## src/rtl/recirc_mux_sync_rx_pkg.sv

```systemverilog
// recirc_sync_pkg: mode constants and parameter legality checks shared by the recirculation-mux synchronizer
package recirc_sync_pkg;
  localparam int MODE_LEVEL = 0;
  localparam int MODE_TOGGLE = 1;
  function automatic bit params_ok(int width, int channels, int stages, int mode, int cnt_w);
    return width >= 1 && channels >= 1 && stages >= 2 && cnt_w >= 1 &&
           (mode == MODE_LEVEL || mode == MODE_TOGGLE);
  endfunction
endpackage

```

## src/rtl/recirc_mux_sync_rx_if.sv

```systemverilog
// recirc_mux_sync_rx_if: source-side enable/data bus and destination-side results of the synchronizer
interface recirc_mux_sync_rx_if #(
  parameter int WIDTH = 8,
  parameter int CHANNELS = 4,
  parameter int CNT_W = 8
);
  logic [CHANNELS-1:0] async_en;
  logic [CHANNELS*WIDTH-1:0] async_data;
  logic cnt_clr;
  logic [CHANNELS*WIDTH-1:0] data_out;
  logic [CHANNELS-1:0] data_valid;
  logic [CHANNELS-1:0] ack;
  logic [CHANNELS-1:0] sync_en;
  logic [CHANNELS*CNT_W-1:0] cap_count;
  modport master (
    output async_en, async_data, cnt_clr,
    input data_out, data_valid, ack, sync_en, cap_count
  );
  modport slave (
    input async_en, async_data, cnt_clr,
    output data_out, data_valid, ack, sync_en, cap_count
  );
endinterface

```

## src/rtl/recirc_mux_sync_rx_chan.sv

```systemverilog
// recirc_sync_chan: one channel - enable synchronizer, recirculating hold register, output stage, ack and counter
module recirc_sync_chan
  import recirc_sync_pkg::*;
#(
  parameter int WIDTH = 8,
  parameter int SYNC_STAGES = 2,
  parameter int MODE = MODE_LEVEL,
  parameter int CNT_W = 8
) (
  input  logic             clk2,
  input  logic             rst_clk2,
  input  logic             en_i,
  input  logic [WIDTH-1:0] data_i,
  input  logic             cnt_clr_i,
  output logic [WIDTH-1:0] data_o,
  output logic             valid_o,
  output logic             ack_o,
  output logic             sync_en_o,
  output logic [CNT_W-1:0] cnt_o
);
  logic [SYNC_STAGES-1:0] sync_q, sync_d;
  logic en_d_q, load_q, valid_q, ack_q, ack_d, load;
  logic [WIDTH-1:0] hold_q, hold_d, out_q;
  logic [CNT_W-1:0] cnt_q, cnt_d;
  always_comb begin
    sync_d = {sync_q[SYNC_STAGES-2:0], en_i};
    load = (MODE == MODE_TOGGLE) ? sync_q[SYNC_STAGES-1] ^ en_d_q : sync_q[SYNC_STAGES-1];
    hold_d = load ? data_i : hold_q;
    cnt_d = cnt_clr_i ? '0 : cnt_q + CNT_W'(load);
    ack_d = ack_q ^ load_q;
  end
  // load_q lines valid/ack up with the output register, one cycle after the hold register
  always_ff @(posedge clk2) begin
    if (rst_clk2) begin
      sync_q <= '0;
      en_d_q <= 1'b0;
      hold_q <= '0;
      out_q <= '0;
      load_q <= 1'b0;
      valid_q <= 1'b0;
      ack_q <= 1'b0;
      cnt_q <= '0;
    end else begin
      sync_q <= sync_d;
      en_d_q <= sync_q[SYNC_STAGES-1];
      hold_q <= hold_d;
      out_q <= hold_q;
      load_q <= load;
      valid_q <= load_q;
      ack_q <= ack_d;
      cnt_q <= cnt_d;
    end
  end
  assign data_o = out_q;
  assign valid_o = valid_q;
  assign ack_o = (MODE == MODE_TOGGLE) ? ack_q : en_d_q;
  assign sync_en_o = sync_q[SYNC_STAGES-1];
  assign cnt_o = cnt_q;
endmodule

```

## src/rtl/recirc_mux_sync_rx.sv

```systemverilog
// recirc_mux_sync_rx: multi-channel receive-side recirculation-mux synchronizer in the clk2 domain
module recirc_mux_sync_rx
  import recirc_sync_pkg::*;
#(
  parameter int WIDTH = 8,
  parameter int CHANNELS = 4,
  parameter int SYNC_STAGES = 2,
  parameter int MODE = MODE_LEVEL,
  parameter int CNT_W = 8
) (
  input logic clk2,
  input logic rst_clk2,
  recirc_mux_sync_rx_if.slave bus
);
  if (!params_ok(WIDTH, CHANNELS, SYNC_STAGES, MODE, CNT_W)) begin : g_bad
    $error("recirc_mux_sync_rx: illegal parameter set");
  end
  logic [CHANNELS*WIDTH-1:0] data_out_w;
  logic [CHANNELS-1:0] valid_w, ack_w, sync_en_w;
  logic [CHANNELS*CNT_W-1:0] cnt_w;
  for (genvar c = 0; c < CHANNELS; c++) begin : g_ch
    recirc_sync_chan #(
      .WIDTH(WIDTH),
      .SYNC_STAGES(SYNC_STAGES),
      .MODE(MODE),
      .CNT_W(CNT_W)
    ) u_chan (
      .clk2(clk2),
      .rst_clk2(rst_clk2),
      .en_i(bus.async_en[c]),
      .data_i(bus.async_data[c*WIDTH +: WIDTH]),
      .cnt_clr_i(bus.cnt_clr),
      .data_o(data_out_w[c*WIDTH +: WIDTH]),
      .valid_o(valid_w[c]),
      .ack_o(ack_w[c]),
      .sync_en_o(sync_en_w[c]),
      .cnt_o(cnt_w[c*CNT_W +: CNT_W])
    );
  end
  assign bus.data_out = data_out_w;
  assign bus.data_valid = valid_w;
  assign bus.ack = ack_w;
  assign bus.sync_en = sync_en_w;
  assign bus.cap_count = cnt_w;
endmodule

```

## src/flat_wrapper.sv

```systemverilog
// flat-port wrapper written by rule: the top's interface ports become plain ports
module recirc_mux_sync_rx_flat import recirc_sync_pkg::*;
#(
  parameter int WIDTH = 8,
  parameter int CHANNELS = 4,
  parameter int SYNC_STAGES = 2,
  parameter int MODE = MODE_LEVEL,
  parameter int CNT_W = 8
)
  (clk2, rst_clk2, bus_async_en, bus_async_data, bus_cnt_clr, bus_data_out, bus_data_valid, bus_ack, bus_sync_en, bus_cap_count);
  recirc_mux_sync_rx_if #(.WIDTH(WIDTH), .CHANNELS(CHANNELS), .CNT_W(CNT_W)) bus_i ();
  input logic clk2;
  input logic rst_clk2;
  input wire logic [$bits(bus_i.async_en)-1:0] bus_async_en;
  input wire logic [$bits(bus_i.async_data)-1:0] bus_async_data;
  input wire logic [$bits(bus_i.cnt_clr)-1:0] bus_cnt_clr;
  output wire logic [$bits(bus_i.data_out)-1:0] bus_data_out;
  output wire logic [$bits(bus_i.data_valid)-1:0] bus_data_valid;
  output wire logic [$bits(bus_i.ack)-1:0] bus_ack;
  output wire logic [$bits(bus_i.sync_en)-1:0] bus_sync_en;
  output wire logic [$bits(bus_i.cap_count)-1:0] bus_cap_count;
  assign bus_i.async_en = bus_async_en;
  assign bus_i.async_data = bus_async_data;
  assign bus_i.cnt_clr = bus_cnt_clr;
  assign bus_data_out = bus_i.data_out;
  assign bus_data_valid = bus_i.data_valid;
  assign bus_ack = bus_i.ack;
  assign bus_sync_en = bus_i.sync_en;
  assign bus_cap_count = bus_i.cap_count;
  recirc_mux_sync_rx #(.WIDTH(WIDTH), .CHANNELS(CHANNELS), .SYNC_STAGES(SYNC_STAGES), .MODE(MODE), .CNT_W(CNT_W)) u_core (.clk2(clk2), .rst_clk2(rst_clk2), .bus(bus_i));
endmodule
```

## config.mk

```make
export PLATFORM = ihp-sg13g2
export DESIGN_NAME = recirc_mux_sync_rx_flat
export DESIGN_NICKNAME = d
export VERILOG_FILES = /design/src/rtl/recirc_mux_sync_rx_pkg.sv /design/src/rtl/recirc_mux_sync_rx_if.sv /design/src/rtl/recirc_mux_sync_rx_chan.sv /design/src/rtl/recirc_mux_sync_rx.sv /design/src/flat_wrapper.sv
export SDC_FILE = /design/constraint.sdc
export NUM_CORES = 1
export LEC_CHECK = 0
export BUFFER_PORTS_ARGS = -buffer_cell sg13g2_buf_2
export CAP_MARGIN = 20
export CORE_UTILIZATION = 39
export DETAILED_ROUTE_END_ITERATION = 7
export PLACE_DENSITY = 0.73
export SLEW_MARGIN = 0
export SYNTH_ARGS = -nofsm -noshare
export SYNTH_HDL_FRONTEND = slang
export SYNTH_SLANG_ARGS = --single-unit
```

## constraint.sdc

```tcl
create_clock -name clk2 -period 1.25 [get_ports clk2]
set_input_delay 0.125 -clock clk2 [delete_from_list [all_inputs] [get_ports clk2]]
set_output_delay 0.125 -clock clk2 [all_outputs]
set_load 0.05 [all_outputs]
```

==> results.md, run 1 <==
* Status: finished, violations left
* Failing checks: fanout limit
* Drt initial violations at 107
* Post-cts sizing count at 0
* Metal4 WL post-DR at 110 µm
* I/O Buffers at 114
* Worst Path Buf+Inv at 3
* Row cnt at 37
* Netlist Area Pre-Place at 0.008145 mm²
* Min Clock Period, post-route at 1.143 ns
* CP cell instances: buf_1, buf_1, buf_2
* Core ar. at 0.02014 mm²
* Clk buf depth at 2
* Top Family by Delay on Critical Path: buffers and inverters
* Most used cell, CP: buf_1
* Inst Count DP at 631
* PnR worst setup slack at 0.1067 ns
* Num tapcells at 0
* Clk_skew at 0.003427 ns
* Area growth syn-to-layout at 36.36%
* GPL Wtd Cong at 0.5068
* Sw power at ~1.1 mW
* Routed len/inst at 21.19 µm
* Initial core utilization at 40.44%
* Grt ovf at 0
* Metal2 Routed Length at between 8 and 9 mm
* Critical path fanouts, max at 8
* Crit path DAT at 1.02 ns
* Synth Register Bits at 112
* P_int at 7.001 mW
* Max IR drop VDD at 14450 µV
* Max Slew Vio Count at 0
* Worst-Margin Slew at 0.2102 ns
* Setup tns final at 0 ns
* Number of global-route vias before repair at 3405
* Total CTS buffers at 17
* Fillers at 1076
* Vias/cell at 4.802
* Max-fanout violation count at 1
* Placement Setup Slack at 0.2584 ns
* F_max at 0.8746 GHz
* Final Cell Area at 0.01111 mm²
* Proportion of layout cells with a drive suffix above 1 at 19.64%
* Yosys warning count at 1
* Top FF cell, synth: dfrbpq_1
* Total GRT Usage at 6.000%
* Hold Path Class: input port to flip-flop
* CP max stage delay at 0.19 ns
* Sequential Power Share at between 60% and 70%
* DP Area at 0.009965 mm²
* Die ar. at around 0.032 mm²
* Lkg Pwr at 633.5 nW
* Syn Area/Cell at 20.06 µm²
* RSZ-0062 raised after global routing: false
* Unique masters post-synth at 19
* Fin util at 55.14%
* Via count at 3227
* Worst Hold Depth at 2
* Hold-fix buffers at CTS at 24
* # setup viols final at 0
* Cells after synthesis at 406
* Commonest non-fill, non-tap cell in the layout: buf_2
* Total Nets Final at 713
* Final Hold Fails at 0
* Worst-path clk slew at 0.03 ns
* Reg2reg setup slack at between 0.2 and 0.25 ns
* CTS tree: built
* Clock sinks at roughly 110
* DRT Wirelength at 14.24 mm
* CP Depth at 3
* Final period utilization at 91.47%
* Sw Ratio at about 14%
* Clock Power Share at 35.0%
* Detailed Place HPWL at about 11 mm
* Req. time, crit path at 1.12 ns
* Detailed Routing Iterations Pass 1 at 4
* Slew margin rel. at 91.62%
* Pwr Density at ~730 mW/mm²
* Layout Cells excl Fill at 672
* Max Cap Viol at 0
* WL Metal3 at 5.605 mm
* Diode count at 0
* Remaining DRCs at 0
* Initial antenna violation count at 0
* # IOs at ~120
* First-pass GRT wire length at 22.03 mm
* Root Driver: buf_8
* Seq/Total Area, Yosys at 67.36%
* Hold WS at around 0.012 ns
* Critical Path Start Type: flip-flop
* Worst Setup End Kind: primary output
* Die height at roughly 180 µm
* Highest-count cells in the layout ignoring fill and taps: buf_2 (115), dfrbpq_1 (112), tiehi (112)
* Die width at 179.5 µm
* Crit path max-delay cell type: dfrbpq_1
* Skew-Pair Late Insertion Delay at 0.29 ns
* Largest net degree at the start of global routing at 17
* Overall Power at 8.146 mW
* Power share of the combinational group at 4.1%
* Htree depth at 4
* Buffer count from post-CTS setup fixing at 0
* Antenna Nets Post-Route at 0
* R2r worst-path depth at 4
* WS Path Type: flip-flop to primary output
cells by family after synthesis:
group | count (synthesis) | synth area share, %
xor gates and xnor gates | 16 | 2.851
and+or+nand+nor | 174 | 18.96
buffers and inverters | 41 | 3.832
AOI/OAI and AO/OA | 62 | 6.906
other | 1 | 0.08911
DFF | 112 | 67.36
state kept, by name, indices dropped and copies added, names as in the netlist:
register / count
u_core.g_ch.u_chan.data_o: 32
u_core.g_ch.u_chan.valid_o: 4
u_core.g_ch.u_chan.cnt_o: 32
u_core.g_ch.u_chan.sync_q: 8
u_core.g_ch.u_chan.hold_q: 32
u_core.g_ch.u_chan.load_q: 4
routing by layer:
metal / share of wire [%] / global-route usage, %
Metal2: 60 / 15.99
Metal3: 39 / 8.785
Metal4: 0.77 / 0
Metal5: 0 / 0
worst register-to-register path, stage delays in order (launching register included):
cell      delay [ns]
dfrbpq_1        0.23
nand4_1         0.24
buf_1           0.18
or3_1           0.17
a21oi_1         0.08
power groups by stage:
stage / Combinational, mW / Clock, mW / Sequential [mW]
after floorplan: 0.156 / 0 / 5.03
after global placement: 0.278 / 0 / 5.00
after detailed placement: 0.281 / 0 / 5.00
after CTS: 0.329 / 2.93 / 4.96
after global routing: 0.367 / 3.04 / 4.96
final: 0.334 / 2.85 / 4.96
cell type report:
type	instances	area, µm²	area share, %
sequential	112	5487	49.40
timing repair buffer	175	1696	15.28
multi-input combinational	252	2339	21.06
inverter	4	21.77	0.1960
clock buffer	17	749.3	6.747
tie	112	812.9	7.319
Yosys cell counts (14+ instances only):
cell type | number | area, µm²
or3_1 | 14 | 177.8
nor2_1 | 19 | 137.9
nand2_1 | 42 | 304.8
buf_1 | 28 | 203.2
nand2b_1 | 32 | 290.3
o21ai_1 | 16 | 145.2
dfrbpq_1 | 112 | 5487
a21oi_1 | 46 | 417.3
nor2b_1 | 48 | 435.5
worst paths after layout:
| path | startpoint | end |
|---|---|---|
| setup / recovery | u_core.g_ch[3].u_chan.sync_q[1] | bus_sync_en[3] |
| hold / removal | rst_clk2 | u_core.g_ch[1].u_chan.sync_q[0] |
| setup reg to reg | u_core.g_ch[3].u_chan.cnt_o[0] | u_core.g_ch[3].u_chan.cnt_o[5] |
| hold reg to reg | u_core.g_ch[2].u_chan.sync_q[0] | u_core.g_ch[2].u_chan.sync_q[1] |
Power figures use the tool's default switching activity.
==> inputs of run 2 (changes only) <==
BUFFER_PORTS_ARGS = not set   (was -buffer_cell sg13g2_buf_2)
CORE_MARGIN = 25   (was not set)
DONT_BUFFER_PORTS = 1   (was not set)
PLACE_DENSITY = 0.67   (was 0.73)
==> run 2 against run 1 <==
Effect of this change:
- the run still ends with fanout limit unresolved
- via count fell by 4.2%
- largest cell class unchanged
- sequential share of layout area rose by 1.6 points
- die area rose by 17%
- sequential power rose by 0.8%
- non-clock buffer count fell by 60
- global-route usage fell by 0.80 points
==> results.md, run 2 (synthesized netlist as in run 1, its figures left out) <==
* Diode count at 0 (unchanged)
* PnR worst setup slack at 0.1395 ns (+0.03282 ns)
* Detailed Routing Iterations Pass 1 at 4 (unchanged)
* Skew-Pair Late Insertion Delay at 0.29 ns (about the same)
* Min Clock Period, post-route at 1.111 ns (-0.03282 ns)
* GPL Wtd Cong at 0.5075 (+0.14%)
* Req. time, crit path at 1.12 ns (about the same)
* Clock sinks at 112 (unchanged)
* Row cnt at 37 (unchanged)
* Detailed Place HPWL at 10.65 mm (-3.5%)
* Clk buf depth at 2 (unchanged)
* Grt ovf at 0 (unchanged)
* Die width at 194.5 µm (+8.4%)
* Core ar. at 0.02014 mm² (unchanged)
* DRT Wirelength at 14.93 mm (+4.8%)
* Htree depth at 4 (unchanged)
* WS Path Type: flip-flop to primary output
* Pwr Density at 757.6 mW/mm² (+3.3%)
* Failing checks: fanout limit
* Via count at 3090 (-4.2%)
* Number of global-route vias before repair at 3228 (-5.2%)
* Die height at 194.5 µm (+8.4%)
* Sw power at 1.155 mW (+0.94%)
* Max IR drop VDD at 5059 µV (-65%)
* Initial antenna violation count at 0 (unchanged)
* Routed len/inst at 24.39 µm (+15%)
* Die ar. at 0.03784 mm² (+17%)
* Crit path from: u_core.g_ch[3].u_chan.sync_q[1]
* Worst Setup End Kind: primary output
* Initial core utilization at 40.44% (unchanged)
* # setup viols final at 0 (unchanged)
* Num tapcells at 0 (unchanged)
* Final Hold Fails at 0 (unchanged)
* Critical path fanouts, max at 8 (unchanged)
* Remaining DRCs at 0 (unchanged)
* Highest-count cells in the layout ignoring fill and taps: dfrbpq_1 (112), tiehi (112), buf_1 (56)
* Final period utilization at 88.84% (-2.6 points)
* Root Driver: buf_8
* Largest net degree at the start of global routing at 60 (+43)
* Max Cap Viol at 0 (unchanged)
* Total Nets Final at 653 (-8.4%)
* P_int at 6.992 mW (-0.12%)
* Max Slew Vio Count at 0 (unchanged)
* Worst-path clk slew at 0.03 ns (about the same)
* Vias/cell at 5.049 (+5.1%)
* Sequential Power Share at 61.4% (+0.5 points)
* Total CTS buffers at 17 (unchanged)
* Lkg Pwr at 654.6 nW (+3.3%)
* Placement Setup Slack at 0.2572 ns (-0.001198 ns)
* Inst Count DP at 530 (-16%)
* Max-fanout violation count at 1 (unchanged)
* Hold Path Class: input port to flip-flop
* Hold Path Origin: rst_clk2
* Overall Power at 8.148 mW (about the same)
* Clk_skew at 0.004138 ns (+0.0007103 ns)
* Antenna Nets Post-Route at 0 (unchanged)
* # IOs at 115 (unchanged)
* Buffer count from post-CTS setup fixing at 0 (unchanged)
* Area of the multi-input gates at 0.002339 mm² (unchanged)
* First-pass GRT wire length at 22.62 mm (+2.7%)
* Area growth syn-to-layout at 32.06%
* Layout Cells excl Fill at 612 (-8.9%)
* Sw Ratio at 14.18% (+0.13 points)
* I/O Buffers at 0 (-100%)
* Fillers at 1073 (-0.28%)
* Clock Power Share at 35.3% (+0.3 points)
* Drt initial violations at 187 (+75%)
* Crit path DAT at 0.99 ns (-0.03 ns)
* RSZ-0062 raised after global routing: false
* Proportion of layout cells with a drive suffix above 1 at 3.431% (-16 points)
* Worst-Margin Slew at 0.3380 ns (+0.1278 ns)
* Status: finished, violations left
* F_max at 0.9005 GHz (+3.0%)
* Reg2Reg Launch Point: u_core.g_ch[2].u_chan.sync_q[1]
* Slew margin rel. at 86.52% (-5.1 points)
* Critical Path Start Type: flip-flop
* Setup tns final at 0 ns (unchanged)
* FF+latch area at 0.005487 mm² (unchanged)
* Power share of the combinational group at 3.3% (-0.8 points)
* CTS tree: built
* Total GRT Usage at 5.201% (-0.80 points)
==> run 2: power by group through the flow <==
stage,combinational [mW],sequential [mW],clock [mW]
detailed placement,0.148,5.05,0
floorplan,0.156,5.03,0
CTS,0.255,5.00,2.96
global route,0.298,5.00,3.07
global placement,0.144,5.05,0
finish,0.269,5.00,2.88
==> run 2: critical path: stages (launching register included) <==
cell	delay (ns)
dfrbpq_1	0.19
buf_1	0.15
buf_1	0.17
buf_2	0.18
==> run 2: final cells by class <==
| class | count | area share (%) |
|---|---|---|
| clock buffers | 17 | 6.967 |
| inverters | 4 | 0.2024 |
| multi-input cells | 252 | 21.74 |
| flip-flops and latches | 112 | 51.01 |
| tie cells | 112 | 7.557 |
| repair buffers | 115 | 12.52 |
==> run 2: what timing repair did <==
item | 4_1_cts | 5_1_grt
resized for setup | 0 | 2
hold endpoints to repair | 81 | 0
setup endpoints to repair | 0 | 3
hold buffers | 55 | 0
==> run 2: path summary, 6_finish.rpt <==
kind,cells past startpoint,slack (ns),endpoint
max reg2reg,5,0.14,u_core.g_ch[2].u_chan.hold_q[1]
min,3,0.006,u_core.g_ch[3].u_chan.cnt_o[4]
max,3,0.14,bus_sync_en[3]
min reg2reg,1,0.26,u_core.g_ch[3].u_chan.sync_q[1]
==> run 2: metrics by stage <==
stage | instance area (µm²) | hold WS [ns] | utilization [%]
2_1_floorplan | 8950 | 0.2151 | -
3_3_place_gp | 9032 | 0.2084 | 44.85
4_1_cts | 10680 | 0.008864 | 53.03
3_5_place_dp | 9032 | 0.2096 | 44.85
6_report | 10760 | 0.006137 | 53.41
5_1_grt | 10760 | 0.01304 | 53.41
==> run 2: metal layers <==
| layer | wire, µm | share of wire, % | GRT usage, % | up-vias |
|---|---|---|---|---|
| Metal1 | - | - | - | 1702 |
| Metal2 | 8720 | 58 | 13.68 | 1366 |
| Metal3 | 6047 | 41 | 7.764 | 22 |
| Metal4 | 160 | 1.1 | 0 | 0 |
| Metal5 | 0 | 0 | 0 | - |
